### src/rtl/sr_seq_pkg.sv
// Shared definitions for the SR pulse sequencer: the 3-bit state encoding and
// the default counter width and guard length.
package sr_seq_pkg;

  localparam int CNT_W_DEFAULT = 8;
  localparam int GUARD_DEFAULT = 4;

  localparam logic [2:0] IDLE  = 3'd0;
  localparam logic [2:0] SET   = 3'd1;
  localparam logic [2:0] HOLD  = 3'd2;
  localparam logic [2:0] RST_P = 3'd3;
  localparam logic [2:0] GUARD = 3'd4;

endpackage

### src/rtl/sr_seq_counter.sv
// Loadable down-counter shared by the HOLD and GUARD phases. It stops at zero
// instead of wrapping, and zero reports the current (registered) value.
module sr_seq_counter #(
  parameter int CNT_W = 8
) (
  input  logic             Clk,
  input  logic             Rst,
  input  logic             load,
  input  logic             dec,
  input  logic [CNT_W-1:0] load_val,
  output logic             zero
);

  logic [CNT_W-1:0] cnt_q;
  logic [CNT_W-1:0] cnt_d;

  // NOTE: every path through always_comb assigns cnt_d (default first), so no latch is inferred.
  always_comb begin
    cnt_d = cnt_q;
    if (load) begin
      cnt_d = load_val;
    end else if (dec && (cnt_q != '0)) begin
      cnt_d = cnt_q - CNT_W'(1);
    end
  end

  // NOTE: sequential state uses non-blocking assignments only, so all flops update together.
  always_ff @(posedge Clk) begin
    if (Rst) begin
      cnt_q <= '0;
    end else begin
      cnt_q <= cnt_d;
    end
  end

  assign zero = (cnt_q == '0);

endmodule

### src/rtl/sr_pulse_sequencer.sv
// Turns a one-cycle Start into a registered S pulse, an On_len-cycle hold, an R
// pulse and a guard gap. Define SR_READBACK_CHECK_EN to add Q_fb/Fb_err checking.
module sr_pulse_sequencer
  import sr_seq_pkg::*;
#(
  parameter int CNT_W        = CNT_W_DEFAULT,
  parameter int GUARD_CYCLES = GUARD_DEFAULT
) (
  input  logic             Clk,
  input  logic             Rst,
  input  logic             Start,
  input  logic             Abort,
  input  logic [CNT_W-1:0] On_len,
`ifdef SR_READBACK_CHECK_EN
  input  logic             Q_fb,
  output logic             Fb_err,
`endif
  output logic             S,
  output logic             R,
  output logic             Busy,
  output logic             Done
);

  // The counter is loaded with one less than the phase length and the phase
  // ends on the cycle it reads zero, so HOLD lasts L cycles and GUARD lasts
  // GUARD_CYCLES cycles without ever wrapping.
  localparam logic [CNT_W-1:0] GUARD_LOAD =
    (GUARD_CYCLES > 0) ? CNT_W'(GUARD_CYCLES - 1) : '0;

  logic [2:0]       state_q, state_d;
  logic             s_q, s_d;
  logic             r_q, r_d;
  logic             busy_q, busy_d;
  logic             done_q, done_d;

  logic             accept;
  logic             cnt_load;
  logic             cnt_dec;
  logic [CNT_W-1:0] cnt_val;
  logic             cnt_zero;
  logic [CNT_W-1:0] hold_load;

  // On_len = 0 behaves as a one-cycle hold.
  assign hold_load = (On_len == '0) ? '0 : On_len - CNT_W'(1);

  sr_seq_counter #(
    .CNT_W (CNT_W)
  ) u_counter (
    .Clk      (Clk),
    .Rst      (Rst),
    .load     (cnt_load),
    .dec      (cnt_dec),
    .load_val (cnt_val),
    .zero     (cnt_zero)
  );

  always_comb begin
    state_d  = state_q;
    accept   = 1'b0;
    cnt_load = 1'b0;
    cnt_dec  = 1'b0;
    cnt_val  = '0;
    case (state_q)
      IDLE: begin
        // Abort beats a simultaneous Start; the request is dropped, not queued.
        if (Start && !Abort) begin
          accept   = 1'b1;
          state_d  = SET;
          cnt_load = 1'b1;
          cnt_val  = hold_load;
        end
      end
      SET: begin
        state_d = Abort ? RST_P : HOLD;
      end
      HOLD: begin
        if (Abort || cnt_zero) begin
          state_d = RST_P;
        end else begin
          cnt_dec = 1'b1;
        end
      end
      RST_P: begin
        if (GUARD_CYCLES > 0) begin
          state_d  = GUARD;
          cnt_load = 1'b1;
          cnt_val  = GUARD_LOAD;
        end else begin
          state_d = IDLE;
        end
      end
      GUARD: begin
        if (cnt_zero) begin
          state_d = IDLE;
        end else begin
          cnt_dec = 1'b1;
        end
      end
      default: begin
        state_d = IDLE;
      end
    endcase
  end

  // Outputs are decoded from the next state and registered, so each one is a
  // clean flop output that lines up with the state it describes.
  always_comb begin
    s_d    = (state_d == SET);
    r_d    = (state_d == RST_P);
    busy_d = (state_d != IDLE);
    done_d = (state_d == IDLE) && ((state_q == RST_P) || (state_q == GUARD));
  end

  always_ff @(posedge Clk) begin
    if (Rst) begin
      state_q <= IDLE;
      s_q     <= 1'b0;
      r_q     <= 1'b0;
      busy_q  <= 1'b0;
      done_q  <= 1'b0;
    end else begin
      state_q <= state_d;
      s_q     <= s_d;
      r_q     <= r_d;
      busy_q  <= busy_d;
      done_q  <= done_d;
    end
  end

  assign S    = s_q;
  assign R    = r_q;
  assign Busy = busy_q;
  assign Done = done_q;

`ifdef SR_READBACK_CHECK_EN
  logic after_rp_q, after_rp_d;
  logic fb_err_q, fb_err_d;
  logic fb_hit;

  // Q must read 1 throughout HOLD and 0 once the R pulse has landed. A fault
  // seen in the same cycle a new Start is accepted is still recorded.
  always_comb begin
    after_rp_d = (state_q == RST_P);
    fb_hit     = ((state_q == HOLD) && !Q_fb) || (after_rp_q && Q_fb);
    fb_err_d   = (accept ? 1'b0 : fb_err_q) | fb_hit;
  end

  always_ff @(posedge Clk) begin
    if (Rst) begin
      after_rp_q <= 1'b0;
      fb_err_q   <= 1'b0;
    end else begin
      after_rp_q <= after_rp_d;
      fb_err_q   <= fb_err_d;
    end
  end

  assign Fb_err = fb_err_q;
`endif

endmodule

### config.mk
export PLATFORM = ihp-sg13g2
export DESIGN_NAME = sr_pulse_sequencer
export DESIGN_NICKNAME = d
export VERILOG_FILES = /design/src/rtl/sr_seq_pkg.sv /design/src/rtl/sr_seq_counter.sv /design/src/rtl/sr_pulse_sequencer.sv
export SDC_FILE = /design/constraint.sdc
export NUM_CORES = 1
export LEC_CHECK = 0
export BUFFER_PORTS_ARGS = -buffer_cell sg13g2_buf_4
export CORE_UTILIZATION = 35
export CTS_CLUSTER_DIAMETER = 30
export DETAILED_ROUTE_END_ITERATION = 10
export PLACE_DENSITY = 0.57
export SYNTH_ARGS = -nofsm -noshare
export SYNTH_HDL_FRONTEND = slang
export SYNTH_SLANG_ARGS = --single-unit
### constraint.sdc
create_clock -name Clk -period 1.5 [get_ports Clk]
set_input_delay 0.3 -clock Clk [delete_from_list [all_inputs] [get_ports Clk]]
set_output_delay 0.3 -clock Clk [all_outputs]
set_load 0.02 [all_outputs]
==> results of run 1 <==
==> per-layer routing <==
layer	vias to the layer above	wire length (um)	GRT usage, %
Metal1	497	-	-
Metal2	420	1755	11.78
Metal3	17	1504	7.625
Metal4	0	82	0
Metal5	-	0	0
==> synth_stat cells (all sizes together) <==
| library cell | count | area [um^2] |
|---|---|---|
| a21o | 8 | 103.4 |
| a21oi | 6 | 59.88 |
| a221oi | 8 | 116.1 |
| a22oi | 1 | 10.85 |
| and2 | 1 | 9.072 |
| and3 | 1 | 12.70 |
| buf | 4 | 61.69 |
| dfrbpq | 15 | 734.8 |
| inv | 4 | 21.77 |
| mux2 | 1 | 18.14 |
| nand2 | 6 | 50.80 |
| nand2b | 9 | 81.65 |
| nand3 | 3 | 27.22 |
| nor2 | 7 | 54.43 |
| nor2b | 4 | 43.55 |
| nor3 | 10 | 97.98 |
| nor4 | 4 | 54.43 |
| o21ai | 14 | 127.0 |
| or2 | 1 | 9.072 |
| or4 | 3 | 43.55 |
| tiehi | 1 | 7.258 |
| xnor2 | 3 | 43.55 |
| xor2 | 2 | 29.03 |
==> registers in the layout, summed over array words and instances (netlist names) <==
register and flops:
u_counter.cnt_q 8, state_q 3, Busy 1, Done 1, R 1, S 1
==> power by group <==
group	total (mW)	switching, mW	internal [mW]
clock	0.218	0.0943	0.124
combinational	0.342	0.189	0.154
sequential	0.669	0.0436	0.626
total	1.23	0.327	0.903
==> kinds of logic after synthesis <==
kind of cell	synth area share, %
compound gates	22.95
buf+inv	4.591
flops	40.42
mux	0.9980
xor+xnor	3.992
simple gates	26.65
other cells	0.3992
==> through the flow <==
| stage | util [%] | cells | power (mW) | hold WS (ns) | setup WS (ns) |
|---|---|---|---|---|---|
| 6_report | 44.85 | 151 | 1.230 | 0.2995 | 0.2764 |
| 5_1_grt | 44.85 | 151 | 1.307 | 0.3068 | 0.1926 |
| 4_1_cts | 44.85 | 151 | 1.238 | 0.2947 | 0.2812 |
| 3_5_place_dp | 43.25 | 145 | 1.014 | 0.3472 | 0.2098 |
| 3_3_place_gp | 43.25 | 145 | 1.008 | 0.3403 | 0.2269 |
| 2_1_floorplan | - | 130 | 0.9168 | 0.3273 | 0.3411 |
==> worst max-delay path, delay by kind of cell (launching register included) <==
family	cells	cell delay, ns
and+or+nand+nor	3	0.55
AOI/OAI and AO/OA	2	0.31
DFF	1	0.25
==> cell type report <==
type                            instances  area, um^2
Fill cell                             306        2684
Multi-Input combinational cell         92       992.5
Sequential cell                        15       734.8
Timing Repair Buffer                   19       246.8
Tie cell                               15       108.9
Clock buffer                            5       72.58
Inverter                                4       21.77
Clock inverter                          1       5.443
==> worst max-delay path by stage <==
stage                                            to  depth (start not counted)
floorplan           u_counter.cnt_q[6]$_SDFFE_PP0P_                          5
detailed placement  u_counter.cnt_q[6]$_SDFFE_PP0P_                          6
global placement    u_counter.cnt_q[6]$_SDFFE_PP0P_                          6
CTS                 u_counter.cnt_q[6]$_SDFFE_PP0P_                          5
global route        u_counter.cnt_q[5]$_SDFFE_PP0P_                          5
finish              u_counter.cnt_q[2]$_SDFFE_PP0P_                          5
==> results.json, run 1 <==
{
  "status": "finished clean",
  "wl_per_cell_um": 22.13,
  "maxCapViolCount": 0,
  "finalHoldViolCount": 0,
  "cts_made_buffers": 5,
  "diodes": 0,
  "initial_utilization_pct": 37.36,
  "cts_tree": "done",
  "rsz0062_at_grt": "no",
  "core_mm2": 0.004866,
  "avgSynthCellArea_um2": 15.67,
  "pwr_density_cell_mw_per_mm2": 563.5,
  "gp_congestion": 0.5021,
  "overflow": 0,
  "cp-start-kind": "flop",
  "cp.arrival_ns": 1.29,
  "worst_slew_pin_slew_ns": 0.2575,
  "post_cts_resized": 0,
  "final_common_cell": "buf_4",
  "synthesis.area_mm2": 0.001818,
  "cp-end-kind": "flop",
  "maxSlewHeadroom_pct": 89.73,
  "vias": 934,
  "r2r_cells": 5,
  "setup_viol": 0,
  "grt_pass1_vias": 985,
  "max_stage_delay_ns": 0.25,
  "timing_worst_setup_path_type": "reg2reg",
  "ys.warnings.count": 1,
  "postPlaceCellArea_mm2": 0.002105,
  "track_usage_pct": 4.727,
  "synthCells": 116,
  "setup_tns_ns": 0,
  "insertion_delay_ns": 0.18,
  "final_cell_mix": "20 x buf_4, 15 x dfrbpq_1, 15 x tiehi",
  "cts_root_buf": "buf_4",
  "die_y_um": 107.1,
  "ys_seq_area_share_pct": 40.42,
  "finClkSkew_ns": 0.005006,
  "cts.sink_count": 15,
  "hold_start": "On_len[7]",
  "cts_htree_levels": 2,
  "crit_path_cell_trace": "nor4_2 > nand2_2 > nor2b_2 > a221oi_1 > a21o_1",
  "hold_class": "in2reg",
  "first_pass_iters": 4,
  "max-clock-path-buffers": 2,
  "cp.required_ns": 1.57,
  "min_path_cells": 3,
  "io_pins": 16,
  "r2r_setup_slack_ns": 0.28,
  "dp_hpwl_um": 2743,
  "r2r-start": "u_counter.cnt_q[0]$_SDFFE_PP0P_",
  "drc_errors": 0,
  "die_w_um": 107.1,
  "crit_fanout": 8,
  "cp_slowest_cell": "dfrbpq_1",
  "post-cts-setup-buffers": 0,
  "n_tap_cell": 0,
  "layout-area-overhead-vs-synth_pct": 20.06,
  "cp-startpoint": "u_counter.cnt_q[0]$_SDFFE_PP0P_",
  "leakage_nw": 176.4,
  "min_period_ns": 1.224,
  "die_area_mm2": 0.01146,
  "holdPathEnd": "u_counter.cnt_q[7]$_SDFFE_PP0P_",
  "synth_cell_types": 32,
  "nets": 164,
  "antenna_found_initial": 0,
  "fmax_mhz": 817.3,
  "fin_area_mm2": 0.002183,
  "fp-row-count": 18,
  "path_clk_slew_ns": 0.04,
  "drive_gt1_share_pct": 19.21,
  "slew_viol_final": 0,
  "drtIter0Drc": 58,
  "grt_pass1_wl_um": 5803,
  "grt_max_degree": 9,
  "routed_wl_um": 3342,
  "ys_ff_latch": 15,
  "period_share_pct": 81.57,
  "vias_per_cell": 6.185,
  "reg2reg_to": "u_counter.cnt_q[2]$_SDFFE_PP0P_",
  "vdd_ir_drop_max_mv": 3.498,
  "drv_fanout": 0,
  "cts-hold-fix-buffers": 0,
  "antenna_left": 0,
  "io_buffers": 15
}
Note: power is estimated with default switching activity, not from simulation.
==> run 2, diff against run 1 <==
==> constraint.sdc (replaced) <==
create_clock -name Clk -period 1.2 [get_ports Clk]
set_input_delay 0.24 -clock Clk [delete_from_list [all_inputs] [get_ports Clk]]
set_output_delay 0.24 -clock Clk [all_outputs]
set_load 0.02 [all_outputs]
==> run 2 against run 1 <==
Effect of this change: clock-buffer cell count did not move; sequential power grew 24%; clock skew rose by 0.0019 ns; register-to-register slack worse by 0.19 ns; power increased by 28%; maximum frequency rose by 9.7%; final cell count is 7.3% higher; non-clock buffer count is 11 higher; critical path depth did not move; largest cell class unchanged; highest routed layer unchanged.
==> results.json, run 2 (synthesis gave the netlist of run 1 again) <==
{
  "drv_fanout": 0,
  "regMostFlops": "u_counter.cnt_q",
  "maxCapViolCount": 0,
  "critical_path.top_delay_family": "simple AND/OR/NAND/NOR gates",
  "grt_max_degree": 9,
  "max_stage_delay_ns": 0.22,
  "largest_reg_flops": 8,
  "crit_buf_inv": 0,
  "die_w_um": 107.1,
  "cp_slowest_cell": "dfrbpq_1",
  "io_pins": 16,
  "finalHoldViolCount": 0,
  "fmax_mhz": 896.7,
  "nets": 175,
  "drtIter0Drc": 96,
  "layout-area-overhead-vs-synth_pct": 25.15,
  "cts_htree_levels": 2,
  "cp.depth": 5,
  "cp.required_ns": 1.27,
  "r2r_cells": 5,
  "status": "finished clean",
  "crit_path_cell_trace": "nor4_1 > nand2_2 > nor2b_2 > a221oi_1 > a21o_1",
  "track_usage_pct": 4.699,
  "insertion_delay_ns": 0.19,
  "n_tap_cell": 0,
  "top_regs": "u_counter.cnt_q (8), state_q (3)",
  "antenna_found_initial": 0,
  "period_share_pct": 92.94,
  "cp-startpoint": "u_counter.cnt_q[4]$_SDFFE_PP0P_",
  "leakage_nw": 171.2,
  "reg2reg_to": "u_counter.cnt_q[3]$_SDFFE_PP0P_",
  "min_period_ns": 1.115,
  "hold_class": "in2reg",
  "pwr_density_cell_mw_per_mm2": 689.8,
  "routed_wl_um": 3383,
  "final_cell_mix": "21 x buf_4, 15 x dfrbpq_1, 15 x tiehi",
  "rsz0062_at_grt": "no",
  "max-clock-path-buffers": 2,
  "cp-start-kind": "flop",
  "fp-row-count": 18,
  "cp.arrival_ns": 1.18,
  "worst_slew_pin_slew_ns": 0.2473,
  "timing_worst_setup_path_type": "reg2reg",
  "drc_errors": 0,
  "io_buffers": 15,
  "diodes": 0,
  "gp_congestion": 0.5096,
  "vdd_ir_drop_max_mv": 3.905,
  "cp-end-kind": "flop",
  "cts_made_buffers": 5,
  "die_area_mm2": 0.01146,
  "wl_per_cell_um": 20.88,
  "cts_root_buf": "buf_4",
  "fillers": 308,
  "dp_slack_ns": 0.008764,
  "dp_hpwl_um": 2704,
  "crit_fanout": 8,
  "slew_viol_final": 0,
  "multiInputGateArea_um2": 997.9,
  "r2r-start": "u_counter.cnt_q[4]$_SDFFE_PP0P_",
  "path_clk_slew_ns": 0.04,
  "setup_viol": 0,
  "cts_tree": "done",
  "first_pass_iters": 4,
  "fin_util_pct": 46.76,
  "grt_pass1_vias": 963,
  "maxSlewHeadroom_pct": 90.14,
  "seq_area_um2": 734.8,
  "whs_ns": 0.2242,
  "r2r_setup_slack_ns": 0.08,
  "initial_utilization_pct": 37.36,
  "finClkSkew_ns": 0.006904,
  "cts-hold-fix-buffers": 0,
  "setup_tns_ns": 0,
  "cts.sink_count": 15,
  "vias_per_cell": 6.019,
  "endpoint": "u_counter.cnt_q[3]$_SDFFE_PP0P_",
  "grt_pass1_wl_um": 5702,
  "die_y_um": 107.1,
  "core_mm2": 0.004866,
  "overflow": 0,
  "antenna_left": 0,
  "setup_ws_ns": 0.08475,
  "final_common_cell": "buf_4",
  "vias": 975,
  "drive_gt1_share_pct": 19.14
}
==> run 2: area by class of cell <==
cell class                      instances  area share [%]
Sequential cell                        15           32.30
Tie cell                               15           4.785
Clock inverter                          1          0.2392
Timing Repair Buffer                   30           14.67
Clock buffer                            5           3.190
Inverter                                4          0.9569
Multi-Input combinational cell         92           43.86
==> run 2: what timing repair did <==
action	CTS	global route
setup buffers	0	1
setup endpoints to repair	0	5
resized for setup	0	1
==> run 2: power by group <==
part,internal [mW],switching (mW)
logic,0.216,0.250
registers,0.782,0.0462
clock network,0.155,0.120
==> run 2: how the worst min path moves through the flow <==
| stage | startpoint | to | slack, ns | cells past startpoint |
|---|---|---|---|---|
| final | On_len[7] | u_counter.cnt_q[7]$_SDFFE_PP0P_ | 0.22 | 3 |
| after floorplan | u_counter.cnt_q[7]$_SDFFE_PP0P_ | u_counter.cnt_q[7]$_SDFFE_PP0P_ | 0.33 | 3 |
| after global placement | state_q[2]$_SDFF_PP0_ | state_q[1]$_SDFF_PP0_ | 0.33 | 1 |
| after CTS | On_len[7] | u_counter.cnt_q[7]$_SDFFE_PP0P_ | 0.22 | 3 |
| after detailed placement | state_q[2]$_SDFF_PP0_ | state_q[1]$_SDFF_PP0_ | 0.33 | 1 |
| after global routing | On_len[7] | u_counter.cnt_q[7]$_SDFFE_PP0P_ | 0.22 | 3 |
==> run 2: tightest hold or removal path, stage by stage <==
cell and delay (ns):
buf_4 0.06, nand3_1 0.03, nand2b_1 0.04
==> run 2: metal layers <==
metal   vias up  share of wire [%]  routed length [um]  track usage (%)
Metal5        -                  0                   0                0
Metal4        0                2.8                  94                0
Metal3       30                 45                1520            7.559
Metal2      426                 52                1768            11.73
Metal1      519                  -                   -                -
==> run 2: metrics by stage <==
step / area (um^2) / cells / total power [mW]
after detailed placement: 2177 / 155 / 1.291
after global routing: 2275 / 162 / 1.669
final: 2275 / 162 / 1.570
after floorplan: 1920 / 130 / 1.146
after CTS: 2255 / 161 / 1.570
after global placement: 2177 / 155 / 1.286
==> run 3, diff against run 2 <==
==> constraint.sdc (replaced) <==
create_clock -name Clk -period 1.2 [get_ports Clk]
set_input_delay 0.12 -clock Clk [delete_from_list [all_inputs] [get_ports Clk]]
set_output_delay 0.12 -clock Clk [all_outputs]
set_load 0.02 [all_outputs]
==> run 3 against run 2 <==
Effect of this change: maximum frequency shrank 0.23%; global-route usage shrank 0.056 points; non-clock buffer count shrank 2; combinational power grew 3%; first-iteration DRC count grew 20%.
==> results.json, run 3 (synthesis gave the netlist of run 1 again) <==
{
  "vdd_ir_drop_max_mv": 7.595,
  "cts_htree_levels": 2,
  "leakage_nw": 169.3,
  "vias_per_cell": 6.063,
  "final_cell_mix": "20 x buf_4, 15 x dfrbpq_1, 15 x tiehi",
  "period_share_pct": 93.16,
  "cts_made_buffers": 5,
  "fp-row-count": 18,
  "fillers": 314,
  "core_mm2": 0.004866,
  "cp-end-kind": "flop",
  "cts-hold-fix-buffers": 0,
  "drtIter0Drc": 115,
  "drive_gt1_share_pct": 20.00,
  "largest_reg_flops": 8,
  "status": "finished clean",
  "dp_slack_ns": 0.08159,
  "slew_viol_final": 0,
  "overflow": 0,
  "first_pass_iters": 4,
  "io_buffers": 15,
  "dp_hpwl_um": 2728,
  "r2r-start": "u_counter.cnt_q[0]$_SDFFE_PP0P_",
  "cp.required_ns": 1.27,
  "io_pins": 16,
  "rsz0062_at_grt": "no",
  "cp_slowest_cell": "dfrbpq_1",
  "setup_tns_ns": 0,
  "endpoint": "u_counter.cnt_q[6]$_SDFFE_PP0P_",
  "fmax_mhz": 894.6,
  "track_usage_pct": 4.643,
  "post-cts-setup-buffers": 0,
  "routed_wl_um": 3391,
  "cp.arrival_ns": 1.19,
  "maxSlewHeadroom_pct": 90.16,
  "worst_slew_pin_slew_ns": 0.2467,
  "layout-area-overhead-vs-synth_pct": 24.65,
  "wl_per_cell_um": 21.19,
  "cts_root_buf": "buf_4",
  "max-clock-path-buffers": 2,
  "post-place-cells": 154,
  "cts_tree": "done",
  "gp_congestion": 0.5086,
  "critical_path.top_delay_family": "simple AND/OR/NAND/NOR gates",
  "crit_fanout": 8,
  "cts.sink_count": 15,
  "cp.depth": 5,
  "die_y_um": 107.1,
  "cp-start-kind": "flop",
  "hold_class": "in2reg",
  "top_regs": "u_counter.cnt_q (8), state_q (3)",
  "timing_worst_setup_path_type": "reg2reg",
  "setup_viol": 0,
  "total_power_mw": 1.582,
  "die_w_um": 107.1,
  "maxCapViolCount": 0,
  "final_common_cell": "buf_4",
  "reg2reg_to": "u_counter.cnt_q[6]$_SDFFE_PP0P_",
  "post_cts_resized": 0,
  "fin_util_pct": 46.57,
  "vias": 970,
  "drv_fanout": 0,
  "finClkSkew_ns": 0.001343,
  "insertion_delay_ns": 0.18,
  "nets": 173,
  "setup_ws_ns": 0.08212,
  "grt_max_degree": 9,
  "die_area_mm2": 0.01146,
  "crit_path_cell_trace": "nor4_2 > nand2_2 > nor2b_2 > a221oi_1 > a21o_1",
  "grt_pass1_vias": 977,
  "cp-startpoint": "u_counter.cnt_q[0]$_SDFFE_PP0P_",
  "diodes": 0,
  "min_period_ns": 1.118,
  "path_clk_slew_ns": 0.04,
  "grt_pass1_wl_um": 5738,
  "drc_errors": 0,
  "regMostFlops": "u_counter.cnt_q",
  "crit_buf_inv": 0,
  "initial_utilization_pct": 37.36,
  "finalHoldViolCount": 0,
  "max_stage_delay_ns": 0.21,
  "stdcell_count": 160,
  "antenna_found_initial": 0,
  "r2r_cells": 5,
  "r2r_setup_slack_ns": 0.08,
  "n_tap_cell": 0,
  "pwr_density_cell_mw_per_mm2": 697.9,
  "antenna_left": 0
}
-- run 3: metal layers --
layer | global-route usage, % | wire length (um)
Metal4 | 0 | 102
Metal5 | 0 | 0
Metal3 | 7.071 | 1545
Metal2 | 12.12 | 1743
-- run 3: worst min path at each step --
stage,cells past startpoint,from,end
floorplan,2,On_len[7],u_counter.cnt_q[7]$_SDFFE_PP0P_
global placement,3,On_len[7],u_counter.cnt_q[7]$_SDFFE_PP0P_
detailed placement,3,On_len[7],u_counter.cnt_q[7]$_SDFFE_PP0P_
CTS,3,On_len[7],u_counter.cnt_q[7]$_SDFFE_PP0P_
global route,3,On_len[7],u_counter.cnt_q[7]$_SDFFE_PP0P_
finish,3,On_len[7],u_counter.cnt_q[7]$_SDFFE_PP0P_
-- run 3: report_power, final --
part | total [mW] | switching (mW) | internal [mW]
Combinational | 0.481 | 0.259 | 0.222
Clock | 0.273 | 0.118 | 0.155
Sequential | 0.828 | 0.0457 | 0.782
-- run 3: metrics by stage --
stage	area (um^2)	hold slack [ns]
detailed placement	2170	0.3068
finish	2266	0.1145
global placement	2170	0.3030
floorplan	1920	0.2262
CTS	2248	0.1087
global route	2266	0.1024
-- run 3: worst register-to-register path, stage delays in order, from the launching register on --
cell and delay (ns):
dfrbpq_1 0.21, nor4_2 0.21, nand2_2 0.12, nor2b_2 0.15, a221oi_1 0.20, a21o_1 0.11
-- run 3: cell type report --
class	count	area (um^2)	area share [%]
multi-input cells	92	1009	44.52
flip-flops and latches	15	734.8	32.43
repair buffers	28	313.9	13.85
tie cells	15	108.9	4.804
clock buffers	5	72.58	3.203
inverters	4	21.77	0.9608
clock inverters	1	5.443	0.2402
